**config.mk**
```make
export PLATFORM = asap7
export DESIGN_NAME = roi_metering
export DESIGN_NICKNAME = d
export VERILOG_FILES = /design/src/rtl/roi_metering_pkg.sv /design/src/rtl/roi_metering_accumulator.sv /design/src/rtl/roi_metering.sv
export SDC_FILE = /design/constraint.sdc
export NUM_CORES = 1
export LEC_CHECK = 0
export BUFFER_PORTS_ARGS = -buffer_cell BUFx4_ASAP7_75t_R
export CAP_MARGIN = 5
export CORE_MARGIN = 2
export CORE_UTILIZATION = 51
export CORNER = TC
export DETAILED_ROUTE_END_ITERATION = 8
export GPL_TIMING_DRIVEN = 0
export PLACE_DENSITY = 0.79
export SYNTH_ARGS = -nofsm -noshare
export SYNTH_HDL_FRONTEND = slang
export SYNTH_SLANG_ARGS = --single-unit
```
**constraint.sdc**
```tcl
# times in ps, capacitances in fF
create_clock -name clock_in -period 820 [get_ports clock_in]
set_clock_uncertainty 10 [all_clocks]
set_input_delay 41 -clock clock_in [delete_from_list [all_inputs] [get_ports clock_in]]
set_output_delay 41 -clock clock_in [all_outputs]
set_load 2 [all_outputs]
```
**src/rtl/roi_metering_pkg.sv**
```systemverilog
// Shared camera package: metering FSM states and default parameter constants.
package roi_metering_pkg;

  localparam int DEF_DATA_WIDTH    = 10;
  localparam int DEF_OUT_WIDTH     = 8;
  localparam int DEF_MAX_SIZE_LOG2 = 9;
  localparam int DEF_COORD_WIDTH   = 11;
  localparam int NUM_CH            = 3;

  typedef enum logic [1:0] {
    ST_IDLE   = 2'd0,
    ST_ACTIVE = 2'd1,
    ST_DONE   = 2'd2
  } meter_state_e;

endpackage

```
**src/rtl/roi_metering_accumulator.sv**
```systemverilog
// Per-channel window sum; cleared at frame start, adds one pixel per enabled cycle.
module metering_accumulator #(
  parameter int DATA_WIDTH = 10,
  parameter int SUM_WIDTH  = 28
) (
  input  logic                  clock_in,
  input  logic                  reset_in,
  input  logic                  clear_in,
  input  logic                  enable_in,
  input  logic [DATA_WIDTH-1:0] data_in,
  output logic [SUM_WIDTH-1:0]  sum_out
);

  logic [SUM_WIDTH-1:0] sum_q, sum_d;

  always_comb begin
    sum_d = sum_q;
    if (clear_in)
      sum_d = '0;
    else if (enable_in)
      sum_d = sum_q + SUM_WIDTH'(data_in);
  end

  always_ff @(posedge clock_in or posedge reset_in) begin
    if (reset_in) sum_q <= '0;
    else          sum_q <= sum_d;
  end

  assign sum_out = sum_q;

endmodule

```
**src/rtl/roi_metering.sv**
```systemverilog
// Square-window RGB averaging and saturation counting over one frame,
// with a ready/ack result handshake and sticky overrun flag.
module roi_metering
  import roi_metering_pkg::*;
#(
  parameter int DATA_WIDTH    = DEF_DATA_WIDTH,
  parameter int OUT_WIDTH     = DEF_OUT_WIDTH,
  parameter int MAX_SIZE_LOG2 = DEF_MAX_SIZE_LOG2,
  parameter int COORD_WIDTH   = DEF_COORD_WIDTH
) (
  input  logic                       clock_in,
  input  logic                       reset_in,
  input  logic [DATA_WIDTH-1:0]      red_data_in,
  input  logic [DATA_WIDTH-1:0]      green_data_in,
  input  logic [DATA_WIDTH-1:0]      blue_data_in,
  input  logic                       line_valid_in,
  input  logic                       frame_valid_in,
  input  logic [COORD_WIDTH-1:0]     x_start_in,
  input  logic [COORD_WIDTH-1:0]     y_start_in,
  input  logic [3:0]                 size_log2_in,
  input  logic [DATA_WIDTH-1:0]      saturate_threshold_in,
  input  logic                       metering_ack_in,
  output logic [OUT_WIDTH-1:0]       red_metering_out,
  output logic [OUT_WIDTH-1:0]       green_metering_out,
  output logic [OUT_WIDTH-1:0]       blue_metering_out,
  output logic [2*MAX_SIZE_LOG2:0]   saturated_count_out,
  output logic                       metering_ready_out,
  output logic                       overrun_out,
  output logic                       incomplete_out
);

  localparam int SUM_W  = DATA_WIDTH + 2*MAX_SIZE_LOG2;
  localparam int CNT_W  = 2*MAX_SIZE_LOG2 + 1;
  localparam int CW1    = COORD_WIDTH + 1;
  localparam int STAGES = 1;
  localparam logic [3:0] MAX_SZ = 4'(MAX_SIZE_LOG2);

  meter_state_e state_q, state_d;

  logic                         fv_q, fv_d;
  logic                         lv_q, lv_d;
  logic [COORD_WIDTH-1:0]       x_q, x_d, y_q, y_d;
  logic [COORD_WIDTH-1:0]       x_start_q, x_start_d, y_start_q, y_start_d;
  logic [3:0]                   size_q, size_d;
  logic [DATA_WIDTH-1:0]        thr_q, thr_d;
  logic [CNT_W-1:0]             win_cnt_q, win_cnt_d;
  logic [CNT_W-1:0]             sat_cnt_q, sat_cnt_d;
  logic [STAGES:0]              vld_pipe_q, vld_pipe_d;
  logic [NUM_CH-1:0][OUT_WIDTH-1:0] meter_q, meter_d;
  logic [CNT_W-1:0]             sat_out_q, sat_out_d;
  logic                         ready_q, ready_d;
  logic                         overrun_q, overrun_d;
  logic                         incomplete_q, incomplete_d;

  logic [NUM_CH-1:0][DATA_WIDTH-1:0] pix;
  logic [NUM_CH-1:0][SUM_W-1:0]      sum;

  logic           fv_rise, start, pix_vld, in_win, acc_en, sat_pix;
  logic           size_ok, result_ok;
  logic [CW1-1:0] side, x_ext, y_ext, xs_ext, ys_ext;
  logic [CNT_W-1:0] full_cnt;

  assign pix = {blue_data_in, green_data_in, red_data_in};

  assign fv_rise = frame_valid_in && !fv_q;
  assign start   = (state_q == ST_IDLE) && fv_rise;
  assign pix_vld = (state_q == ST_ACTIVE) && frame_valid_in && line_valid_in;

  // Window bounds compared one bit wider than coordinates so x_start+side never wraps.
  assign side   = CW1'(1) << size_q;
  assign x_ext  = {1'b0, x_q};
  assign y_ext  = {1'b0, y_q};
  assign xs_ext = {1'b0, x_start_q};
  assign ys_ext = {1'b0, y_start_q};
  assign in_win = (x_ext >= xs_ext) && (x_ext < xs_ext + side) &&
                  (y_ext >= ys_ext) && (y_ext < ys_ext + side);
  assign acc_en = pix_vld && in_win;

  always_comb begin
    sat_pix = 1'b0;
    for (int c = 0; c < NUM_CH; c++)
      if (pix[c] >= thr_q) sat_pix = 1'b1;
  end

  assign full_cnt  = CNT_W'(1) << {size_q, 1'b0};
  assign size_ok   = (size_q != 4'd0) && (size_q <= MAX_SZ);
  assign result_ok = size_ok && (win_cnt_q == full_cnt);

  genvar g;
  generate
    for (g = 0; g < NUM_CH; g++) begin : g_acc
      metering_accumulator #(
        .DATA_WIDTH (DATA_WIDTH),
        .SUM_WIDTH  (SUM_W)
      ) u_acc (
        .clock_in  (clock_in),
        .reset_in  (reset_in),
        .clear_in  (start),
        .enable_in (acc_en),
        .data_in   (pix[g]),
        .sum_out   (sum[g])
      );
    end
  endgenerate

  always_comb begin
    state_d      = state_q;
    fv_d         = frame_valid_in;
    lv_d         = lv_q;
    x_d          = x_q;
    y_d          = y_q;
    x_start_d    = x_start_q;
    y_start_d    = y_start_q;
    size_d       = size_q;
    thr_d        = thr_q;
    win_cnt_d    = win_cnt_q;
    sat_cnt_d    = sat_cnt_q;
    vld_pipe_d   = {vld_pipe_q[STAGES-1:0], 1'b0};
    meter_d      = meter_q;
    sat_out_d    = sat_out_q;
    ready_d      = ready_q;
    overrun_d    = overrun_q;
    incomplete_d = 1'b0;

    case (state_q)
      ST_IDLE: begin
        if (fv_rise) begin
          state_d   = ST_ACTIVE;
          x_start_d = x_start_in;
          y_start_d = y_start_in;
          size_d    = size_log2_in;
          thr_d     = saturate_threshold_in;
          x_d       = '0;
          y_d       = '0;
          lv_d      = 1'b0;
          win_cnt_d = '0;
          sat_cnt_d = '0;
        end
      end
      ST_ACTIVE: begin
        if (!frame_valid_in) begin
          state_d       = ST_DONE;
          vld_pipe_d[0] = result_ok;
          incomplete_d  = !result_ok;
        end else begin
          lv_d = line_valid_in;
          if (line_valid_in) begin
            x_d = x_q + COORD_WIDTH'(1);
          end else if (lv_q) begin
            x_d = '0;
            y_d = y_q + COORD_WIDTH'(1);
          end
          if (acc_en) begin
            win_cnt_d = win_cnt_q + CNT_W'(1);
            if (sat_pix) sat_cnt_d = sat_cnt_q + CNT_W'(1);
          end
        end
      end
      ST_DONE: state_d = ST_IDLE;
      default: state_d = ST_IDLE;
    endcase

    // Sums and config stay frozen until the next frame start, so the result
    // stage can read them directly two edges after frame end.
    if (vld_pipe_q[STAGES]) begin
      for (int c = 0; c < NUM_CH; c++)
        meter_d[c] = OUT_WIDTH'((sum[c] >> {size_q, 1'b0}) >> (DATA_WIDTH - OUT_WIDTH));
      sat_out_d = sat_cnt_q;
      ready_d   = 1'b1;
      if (ready_q && !metering_ack_in) overrun_d = 1'b1;
    end else if (metering_ack_in) begin
      ready_d = 1'b0;
    end
  end

  always_ff @(posedge clock_in or posedge reset_in) begin
    if (reset_in) begin
      state_q      <= ST_IDLE;
      // A frame already under way at reset release must not look like a rising edge.
      fv_q         <= 1'b1;
      lv_q         <= 1'b0;
      x_q          <= '0;
      y_q          <= '0;
      x_start_q    <= '0;
      y_start_q    <= '0;
      size_q       <= '0;
      thr_q        <= '0;
      win_cnt_q    <= '0;
      sat_cnt_q    <= '0;
      vld_pipe_q   <= '0;
      meter_q      <= '0;
      sat_out_q    <= '0;
      ready_q      <= 1'b0;
      overrun_q    <= 1'b0;
      incomplete_q <= 1'b0;
    end else begin
      state_q      <= state_d;
      fv_q         <= fv_d;
      lv_q         <= lv_d;
      x_q          <= x_d;
      y_q          <= y_d;
      x_start_q    <= x_start_d;
      y_start_q    <= y_start_d;
      size_q       <= size_d;
      thr_q        <= thr_d;
      win_cnt_q    <= win_cnt_d;
      sat_cnt_q    <= sat_cnt_d;
      vld_pipe_q   <= vld_pipe_d;
      meter_q      <= meter_d;
      sat_out_q    <= sat_out_d;
      ready_q      <= ready_d;
      overrun_q    <= overrun_d;
      incomplete_q <= incomplete_d;
    end
  end

  assign red_metering_out    = meter_q[0];
  assign green_metering_out  = meter_q[1];
  assign blue_metering_out   = meter_q[2];
  assign saturated_count_out = sat_out_q;
  assign metering_ready_out  = ready_q;
  assign overrun_out         = overrun_q;
  assign incomplete_out      = incomplete_q;

endmodule
```
==> results.sh, run 1 <==
export IMPL_grt_pass1_vias=17500
export IMPL_multi_input_area_sq_um=137
export IMPL_htree_num_levels=1
export IMPL_ys_seq_area_share_pct=35.9
export IMPL_place_congestion=0.654
export IMPL_fin_util_pct=60.6
export IMPL_p_total_mw=1.19
export IMPL_clkSlewWorstSetupHoldPaths_ps=16
export IMPL_numCtsBuffers=15
export IMPL_syn2layout_area_growth_pct=16.7
export IMPL_ys_ff_latch=232
export IMPL_final_setup_worst_slack_ps=9.24
export IMPL_detailroute_via_count=19700
export IMPL_async_reset_ff_share_pct=100
export IMPL_port_buffers=116
export IMPL_yosysWarnings=1
export IMPL_regArea_sq_um=87.9
export IMPL_synthTopCellsByArea="DFFASRHQNx1, OA21x2, NAND2x1"
export IMPL_min_period_ps=811
export IMPL_root_buffer="BUFx8"
export IMPL_grtUsageTotal_pct=11.1
export IMPL_p_per_area_nw_per_um2=4160
export IMPL_grt_max_degree=93
export IMPL_post_place_ws_ps=-65.9
export IMPL_worstPathRequired_ps=873
export IMPL_wl_m3_mm=3.16
export IMPL_hold_viol=0
export IMPL_path_max_fanout=6
export IMPL_fin_tns_setup_ps=0
export IMPL_drt_pass1_iterations=7
export IMPL_hold_path_class="input pin to async pin"
export IMPL_synth_flop_cell="DFFASRHQNx1"
export IMPL_synth_avg_cell_area_sq_um=0.132
export IMPL_synthCells=1852
export IMPL_tightest_slew_ps=206
export IMPL_yosys_area_top_type="DFFASRHQNx1"
export IMPL_via_per_inst=7.99
export IMPL_fmax_ghz=1.23
export IMPL_ant_nets=0
export IMPL_place_inst=2361
export IMPL_leakage_nw=231
export IMPL_crit_type="flip-flop to flip-flop"
export IMPL_fp_coreArea_sq_um=472
export IMPL_wire_per_inst_microns=2.64
export IMPL_drt_initial_drc_count=568
export IMPL_wl_m4_mm=1.00
export IMPL_clock_latency_ps=85
export IMPL_outcome="completed"
export IMPL_slew_headroom_pct=35.5
export IMPL_layout_common_cells="INVx1, DFFASRHQNx1, TIEHIx1"
export IMPL_wl_mm=6.51
export IMPL_fin_cells=2470
export IMPL_ys_types=50
export IMPL_fin_nets=2390
export IMPL_io_pins=117
export IMPL_syn_area_sq_um=245
export IMPL_die_x_microns=25.9
export IMPL_finalCritPeriodShare_pct=98.9
export IMPL_crit_arrival_ps=864
export IMPL_nFillCells=2417
export IMPL_die_h_microns=25.9
export IMPL_layout_commonest_cell="INVx1"
export IMPL_yosysTopAreaCellShare_pct=35.9
export IMPL_cts_tree="done"
export IMPL_start_util_pct=51.9
export IMPL_grt_overflow=0
export IMPL_drt_m2_wl_mm=2.21
export IMPL_num_rows=80
export IMPL_n_antenna_cell=0
export IMPL_cp_end_kind="flip-flop"
export IMPL_drv_cap=0
export IMPL_grt_pass1_wl_mm=9.72
export IMPL_dieArea_sq_um=672
export IMPL_setup_violations_final=0
export IMPL_critPathLaunchType="flip-flop"
export IMPL_report_final_slew_viol_count=0
export IMPL_cts_sinks=232
export IMPL_drc_errors=0
export IMPL_drive_above_1_share_pct=40.5
export IMPL_post_dp_hpwl_mm=4.90
export IMPL_ir_worst_vdd_uv=3450
export IMPL_cts_path_max_buffers=3
flip-flops by register name, summed over array words and instances, names as in the netlist, 4 cells and up:
register             flops
green_metering_out       8
sat_cnt_q               19
x_q                     11
thr_q                   10
size_q                   4
y_start_q               11
g_acc.u_acc.sum_out     84
red_metering_out         8
x_start_q               11
blue_metering_out        8
y_q                     11
win_cnt_q               19
saturated_count_out     19
worst paths after layout:
| check | startpoint | to | slack, ps | cells past startpoint |
|---|---|---|---|---|
| worst min-delay path | reset_in | saturated_count_out[9] | 2 | 4 |
| max in group asynchronous | reset_in | thr_q[9] | 609 | 6 |
| worst max register to register | size_q[1] | g_acc[2].u_acc.sum_out[23] | 9 | 24 |
| worst max-delay path | size_q[1] | g_acc[2].u_acc.sum_out[23] | 9 | 24 |
| worst min register to register | vld_pipe_q[0] | vld_pipe_q[1] | 39 | 1 |
| min in group clock_in | blue_data_in[3] | g_acc[2].u_acc.sum_out[3] | 5 | 4 |
cells by family after synthesis:
family | synth area share, %
DFF | 35.9
adders and majority gates | 4.99
buffers and inverters | 8.21
and+or+nand+nor | 19.6
xor gates and xnor gates | 5.54
AOI/OAI and AO/OA | 25.7
other | 0.0178
worst max-delay path, cell delays in order, from the launching register on:
cell and delay (ps):
DFFASRHQNx1 62, BUFx6f 23, AND4x2 44, NAND2x2 14, FAx1 24, INVx1 19, MAJx2 32, MAJx2 30
FAx1 21, INVx1 21, FAx1 30, INVx1 22, OA21x2 29, OA21x2 24, OA33x2 44, XNOR2x2 34
AO22x1 23, OA222x2 33, OR4x1 19, NAND3x1 14, OR4x1 57, BUFx6f 33, OR5x1 59, XOR2x2 40
AND2x2 19
area by class of cell:
cell class              count  share of cell area (%)
multi-input cells        1258                    48.0
flip-flops and latches    232                    30.7
repair buffers            205                    6.81
inverters                 239                    3.76
plain buffers             121                    3.70
tie cells                 232                    3.55
well taps                 160                    1.63
clock buffers              16                    1.55
clock inverters             7                   0.224
routing by layer:
| layer | GRT usage, % | part of all wire (%) | up-vias |
|---|---|---|---|
| M7 | 0 | 0 | - |
| M6 | 0 | 0.046 | 0 |
| M5 | 1.73 | 2.2 | 4 |
| M4 | 3.32 | 15 | 153 |
| M3 | 22.9 | 48 | 1693 |
| M2 | 26.3 | 34 | 10900 |
| M1 | - | - | 6972 |
metrics by stage:
stage / hold slack (ps) / area (sq um)
CTS: 0.945 / 284
floorplan: 20.6 / 255
global route: 1.38 / 286
finish: 2.01 / 286
global placement: 41.2 / 272
detailed placement: 39.4 / 273
report_power, final:
part | switching [mW] | internal, mW
Combinational | 0.290 | 0.302
Sequential | 0.0474 | 0.307
Clock | 0.125 | 0.119
Total | 0.462 | 0.728
synth_stat cells (all sizes together) (18+ instances only):
library cell / count
AO21: 106
OA211: 83
OA21: 168
OR2: 61
MAJ: 70
NOR2: 46
AO221: 26
NAND2: 156
AND3: 47
OAI21: 59
OR4: 38
OAI22: 30
DFFASRHQN: 232
AND2: 83
AOI21: 18
XNOR2: 68
BUF: 123
OR3: 88
INV: 239
timing repair:
item / in CTS / in global routing
setup endpoints to repair: 122 / 110
setup buffers: 5 / 11
pin swaps: 1 / 20
resized for setup: 16 / 38
cloned: 0 / 3
hold buffers: 69 / 0
endpoints found under the hold margin: 108 / 0
(Power assumes the default switching activity.)
==> run 2, diff against run 1 <==
--- a/config.mk
+++ b/config.mk
@@ -12,7 +12,9 @@
 export CORNER = TC
 export DETAILED_ROUTE_END_ITERATION = 8
 export GPL_TIMING_DRIVEN = 0
-export PLACE_DENSITY = 0.79
+export PLACE_DENSITY = 0.77
 export SYNTH_ARGS = -nofsm -noshare
 export SYNTH_HDL_FRONTEND = slang
+export SYNTH_HIERARCHICAL = 1
+export SYNTH_MINIMUM_KEEP_SIZE = 0
 export SYNTH_SLANG_ARGS = --single-unit
==> constraint.sdc (replaced) <==
# times in ps, capacitances in fF
create_clock -name clock_in -period 950 [get_ports clock_in]
set_clock_uncertainty 10 [all_clocks]
set_input_delay 47.5 -clock clock_in [delete_from_list [all_inputs] [get_ports clock_in]]
set_output_delay 47.5 -clock clock_in [all_outputs]
set_load 2 [all_outputs]
==> results.sh, run 2 <==
export IMPL_stdcell_area_sq_um=310
export IMPL_critPathLaunchType="flip-flop"
export IMPL_ys_seq_area_share_pct=32.3
export IMPL_grt_pass1_vias=19700
export IMPL_grt_pass1_wl_mm=10.6
export IMPL_die_h_microns=27.1
export IMPL_wl_m3_mm=3.52
export IMPL_slew_headroom_pct=17.9
export IMPL_finalCritPeriodShare_pct=79.9
export IMPL_drive_above_1_share_pct=40.1
export IMPL_drc_errors=0
export IMPL_cts_path_max_buffers=3
export IMPL_syn2layout_area_growth_pct=14.0
export IMPL_hold_path_class="input pin to flip-flop"
export IMPL_grt_setup_unrepaired="no"
export IMPL_synth_flop_cell="DFFASRHQNx1"
export IMPL_nFillCells=2725
export IMPL_io_pins=117
export IMPL_start_util_pct=52.1
export IMPL_post_place_ws_ps=204
export IMPL_crit_family="simple AND/OR/NAND/NOR gates"
export IMPL_synth_xor_xnor_area_share_pct=5.80
export IMPL_drt_m2_wl_mm=2.30
export IMPL_cts_setup_buffers=0
export IMPL_setup_violations_final=0
export IMPL_leakage_nw=263
export IMPL_fin_cells=2739
export IMPL_r2r_cells=18
export IMPL_crit_type="flip-flop to flip-flop"
export IMPL_grt_overflow=0
export IMPL_htree_num_levels=1
export IMPL_detailroute_via_count=22000
export IMPL_fmax_ghz=1.32
export IMPL_p_per_area_nw_per_um2=3510
export IMPL_ir_worst_vdd_uv=1590
export IMPL_grt_max_degree=57
export IMPL_path_cells="BUFx3 > BUFx2 > NOR2x1 > OA211x2 > OR5x1 > OA31x2 > NAND2x1 > XNOR2x2 > AND3x1 > AOI21x1 > AND2x2 > NOR2x1 > OR3x1 > OR2x2 > OR5x1 > OR4x1 > XNOR2x1 > AND2x4"
export IMPL_hold_viol=0
export IMPL_clock_latency_ps=88
export IMPL_async_reset_ff_share_pct=100
export IMPL_min_period_ps=759
export IMPL_synth_fa_ha_area_share_pct=2.03
export IMPL_max_stage_delay_ps=86
export IMPL_port_buffers=116
export IMPL_crit_arrival_ps=815
export IMPL_via_per_inst=8.04
export IMPL_final_setup_worst_slack_ps=191
export IMPL_grtUsageTotal_pct=10.9
export IMPL_post_dp_hpwl_mm=5.38
export IMPL_syn_area_sq_um=272
export IMPL_root_buffer="BUFx8"
export IMPL_yosysWarnings=35
export IMPL_path_max_fanout=10
export IMPL_die_x_microns=27.1
export IMPL_critical_path_buf_inv_count=2
export IMPL_hold_path_cell_count=4
export IMPL_synthTopCellsByArea="DFFASRHQNx1, AND2x2, OA21x2"
export IMPL_outcome="completed"
export IMPL_n_antenna_cell=0
export IMPL_yosysTopAreaCellShare_pct=32.3
export IMPL_place_inst=2653
export IMPL_wire_per_inst_microns=2.53
export IMPL_tightest_slew_ps=263
export IMPL_fp_coreArea_sq_um=522
export IMPL_ys_ff_latch=232
export IMPL_p_total_mw=1.09
export IMPL_dieArea_sq_um=734
export IMPL_drt_pass1_iterations=4
export IMPL_fin_tns_setup_ps=0
export IMPL_largest_reg_flops=84
export IMPL_ys_types=57
export IMPL_yosys_area_top_type="DFFASRHQNx1"
export IMPL_num_rows=84
export IMPL_synth_comb_area_leader="compound AO/OA/AOI/OAI gates"
export IMPL_cp_end_kind="flip-flop"
export IMPL_drv_cap=0
export IMPL_cts_sinks=232
export IMPL_yosys_area_share_simple_pct=25.7
export IMPL_yosys_top_cells_count="INVx1, DFFASRHQNx1, AND2x2"
export IMPL_fin_util_pct=59.5
export IMPL_ant_nets=0
export IMPL_fin_nets=2635
export IMPL_place_congestion=0.640
export IMPL_synthCells=2139
export IMPL_synth_avg_cell_area_sq_um=0.127
export IMPL_numCtsBuffers=16
export IMPL_synth_compound_area_share_pct=26.0
export IMPL_cpMaxStageDelayCell="DFFASRHQNx1"
export IMPL_hold_slack_ps=6.95
export IMPL_cts_tree="done"
export IMPL_layout_commonest_cell="INVx1"
export IMPL_worstPathRequired_ps=1006
export IMPL_dpl_instance_area_sq_um=300
export IMPL_cp_depth=18
export IMPL_wl_mm=6.92
export IMPL_clkSlewWorstSetupHoldPaths_ps=17
export IMPL_layout_common_cells="INVx1, DFFASRHQNx1, TIEHIx1"
export IMPL_report_final_slew_viol_count=0
export IMPL_yosys_cell_count_top_type="INVx1"
export IMPL_wl_m4_microns=878
export IMPL_drt_initial_drc_count=637
==> run 2: worst register-to-register path: stages, from the launching register on <==
cell and delay (ps):
DFFASRHQNx1 86, BUFx3 41, BUFx2 41, NOR2x1 29
OA211x2 43, OR5x1 49, OA31x2 32, NAND2x1 17
XNOR2x2 39, AND3x1 20, AOI21x1 35, AND2x2 60
NOR2x1 25, OR3x1 38, OR2x2 29, OR5x1 60
OR4x1 47, XNOR2x1 16, AND2x4 22
==> run 2: layout make-up <==
cell class,instances,area (sq um),share of cell area (%)
Timing Repair Buffer,176,16.9,5.46
Buffer,111,9.49,3.06
Sequential cell,232,87.9,28.3
Clock inverter,7,0.700,0.226
Tie cell,232,10.1,3.27
Inverter,274,12.6,4.05
Multi-Input combinational cell,1518,162,52.2
Tap cell,168,4.90,1.58
Clock buffer,21,5.61,1.81
==> run 2: cell families after synthesis <==
kind of cell	count (synthesis)
AOI/OAI and AO/OA	622
xor gates and xnor gates	97
adders and majority gates	40
buffers and inverters	385
DFF	232
other	4
and+or+nand+nor	759
==> run 2: layer usage <==
| layer | vias up | track usage (%) | share of wire [%] |
|---|---|---|---|
| M2 | 12100 | 24.7 | 33 |
| M1 | 8011 | - | - |
| M4 | 214 | 2.71 | 13 |
| M7 | - | 0.0305 | 0.029 |
| M6 | 2 | 0 | 0.014 |
| M5 | 4 | 2.05 | 3.2 |
| M3 | 1692 | 23.4 | 51 |
==> run 2: report_power, final <==
| part | total [mW] | switching, mW | internal, mW | leakage [nW] |
|---|---|---|---|---|
| clock | 0.241 | 0.113 | 0.128 | 9.53 |
| combinational | 0.522 | 0.264 | 0.257 | 217 |
| sequential | 0.326 | 0.0470 | 0.279 | 36.5 |
==> run 2: worst paths after layout <==
kind                                start                          to  slack [ps]
setup / recovery                size_q[3]  g_acc[2].u_acc/sum_out[22]         191
hold / removal             red_data_in[0]   g_acc[0].u_acc/sum_out[0]           7
setup reg to reg                size_q[3]  g_acc[2].u_acc/sum_out[22]         191
hold reg to reg             vld_pipe_q[0]               vld_pipe_q[1]          38
max in group asynchronous        reset_in                        fv_q         738
min in group asynchronous        reset_in                    thr_q[2]          13
==> run 2: timing repair <==
action,CTS,global route
hold endpoints to repair,93,0
hold buffers,58,0
setup endpoints to repair,0,0
resized for setup,0,0
==> run 3, diff against run 2 <==
==> constraint.sdc (replaced) <==
# times in ps, capacitances in fF
create_clock -name clock_in -period 750 [get_ports clock_in]
set_clock_uncertainty 10 [all_clocks]
set_input_delay 37.5 -clock clock_in [delete_from_list [all_inputs] [get_ports clock_in]]
set_output_delay 37.5 -clock clock_in [all_outputs]
set_load 2 [all_outputs]
==> results.sh, run 3 (synthesis gave the netlist of run 2 again) <==
export IMPL_path_max_fanout=10
export IMPL_place_congestion=0.640
export IMPL_nFillCells=2719
export IMPL_grtUsageTotal_pct=11.0
export IMPL_p_per_area_nw_per_um2=4430
export IMPL_via_per_inst=8.06
export IMPL_htree_num_levels=1
export IMPL_fmax_ghz=1.37
export IMPL_tightest_slew_ps=262
export IMPL_crit_arrival_ps=784
export IMPL_ant_nets=0
export IMPL_start_util_pct=52.1
export IMPL_fp_coreArea_sq_um=522
export IMPL_die_x_microns=27.1
export IMPL_multi_input_area_sq_um=162
export IMPL_drt_initial_drc_count=637
export IMPL_report_final_slew_viol_count=0
export IMPL_finalCritPeriodShare_pct=97.4
export IMPL_fin_util_pct=59.9
export IMPL_cts_path_max_buffers=3
export IMPL_post_dp_hpwl_mm=5.38
export IMPL_regArea_sq_um=87.9
export IMPL_fin_nets=2664
export IMPL_wl_mm=6.96
export IMPL_syn2layout_area_growth_pct=14.8
export IMPL_drt_m2_wl_mm=2.32
export IMPL_grt_max_degree=57
export IMPL_wl_m4_microns=861
export IMPL_critPathLaunchType="flip-flop"
export IMPL_layout_common_cells="INVx1, DFFASRHQNx1, TIEHIx1"
export IMPL_grt_pass1_wl_mm=10.6
export IMPL_drt_pass1_iterations=4
export IMPL_leakage_nw=265
export IMPL_cts_tree="done"
export IMPL_crit_type="flip-flop to flip-flop"
export IMPL_wl_m3_mm=3.54
export IMPL_wire_per_inst_microns=2.51
export IMPL_drv_cap=0
export IMPL_port_buffers=116
export IMPL_hold_path_class="input pin to flip-flop"
export IMPL_ir_worst_vdd_uv=2030
export IMPL_hold_viol=0
export IMPL_detailroute_via_count=22300
export IMPL_io_pins=117
export IMPL_drc_errors=0
export IMPL_slew_headroom_pct=18.2
export IMPL_final_setup_worst_slack_ps=19.8
export IMPL_cts_sinks=232
export IMPL_worstPathRequired_ps=804
export IMPL_drive_above_1_share_pct=40.8
export IMPL_post_place_ws_ps=3.74
export IMPL_grt_setup_unrepaired="no"
export IMPL_outcome="completed"
export IMPL_numCtsBuffers=16
export IMPL_n_antenna_cell=0
export IMPL_largest_reg_flops=84
export IMPL_min_period_ps=730
export IMPL_num_rows=84
export IMPL_setup_violations_final=0
export IMPL_hold_slack_ps=3.40
export IMPL_dieArea_sq_um=734
export IMPL_cp_end_kind="flip-flop"
export IMPL_clkSlewWorstSetupHoldPaths_ps=17
export IMPL_root_buffer="BUFx8"
export IMPL_grt_pass1_vias=19800
export IMPL_die_h_microns=27.1
export IMPL_clock_latency_ps=88
export IMPL_layout_commonest_cell="INVx1"
export IMPL_fin_tns_setup_ps=0
export IMPL_grt_overflow=0
==> run 3: changes by cell type in the layout (fill, tap and decap cells not counted) <==
| cell | delta |
|---|---|
| AND2x4 | +1 |
| BUFx2 | +27 |
| AND4x2 | +1 |
| BUFx3 | +2 |
| AND4x1 | -1 |
| AND2x2 | -1 |
==> run 3: metrics by stage <==
step	cells	power, mW	area (sq um)
3_3_place_gp	2651	1.06	299
3_5_place_dp	2653	1.07	300
2_1_floorplan	2367	0.913	282
5_1_grt	2768	1.43	312
6_report	2768	1.38	312
4_1_cts	2760	1.38	312
==> run 3: worst paths after layout <==
check                           startpoint                          to  slack [ps]  cells after the start
max in group asynchronous         reset_in                        fv_q         528                      7
min in group asynchronous         reset_in                    thr_q[2]          18                      5
max                              size_q[0]  g_acc[0].u_acc/sum_out[22]          20                     18
max reg2reg                      size_q[0]  g_acc[0].u_acc/sum_out[22]          20                     18
min                        blue_data_in[7]   g_acc[2].u_acc/sum_out[7]           3                      4
min reg2reg                  vld_pipe_q[0]               vld_pipe_q[1]          37                      1
==> run 3: cell type report <==
cell class | count | area share (%)
Tie cell | 232 | 3.25
Inverter | 274 | 4.02
Clock inverter | 7 | 0.224
Clock buffer | 21 | 1.80
Tap cell | 168 | 1.57
Multi-Input combinational cell | 1518 | 51.8
Timing Repair Buffer | 205 | 6.11
Buffer | 111 | 3.04
Sequential cell | 232 | 28.1
==> run 3: what timing repair did <==
| action | in CTS | in global routing |
|---|---|---|
| setup endpoints to repair | 1 | 6 |
| setup buffers | 0 | 2 |
| endpoints found under the hold margin | 97 | 6 |
| hold buffers | 79 | 6 |
| resized for setup | 1 | 1 |
==> run 3: power breakdown <==
group	internal [mW]	switching, mW
logic	0.329	0.337
registers	0.354	0.0595
clock network	0.162	0.144
total	0.845	0.540
==> run 3: worst max-delay path, stage by stage (launching register included) <==
cell         delay (ps)
DFFASRHQNx1          62
BUFx6f               28
INVx2                26
AND4x2               55
XNOR2x2              42
AO33x2               38
XNOR2x2              29
AO22x1               27
OR4x1                47
AO31x2               23
AOI21x1              37
AND2x4               44
NOR2x1               17
OR3x1                39
OR2x2                28
OR5x1                59
OR4x1                47
XNOR2x1              16
AND2x4               22
==> run 3: per-layer routing <==
| metal | up-vias | global-route usage [%] | share of wire [%] |
|---|---|---|---|
| M7 | - | 0.0305 | 0.043 |
| M6 | 4 | 0 | 0.014 |
| M5 | 7 | 2.10 | 3.2 |
| M4 | 219 | 2.79 | 12 |
| M3 | 1708 | 23.5 | 51 |
| M2 | 12300 | 24.6 | 33 |
| M1 | 8067 | - | - |
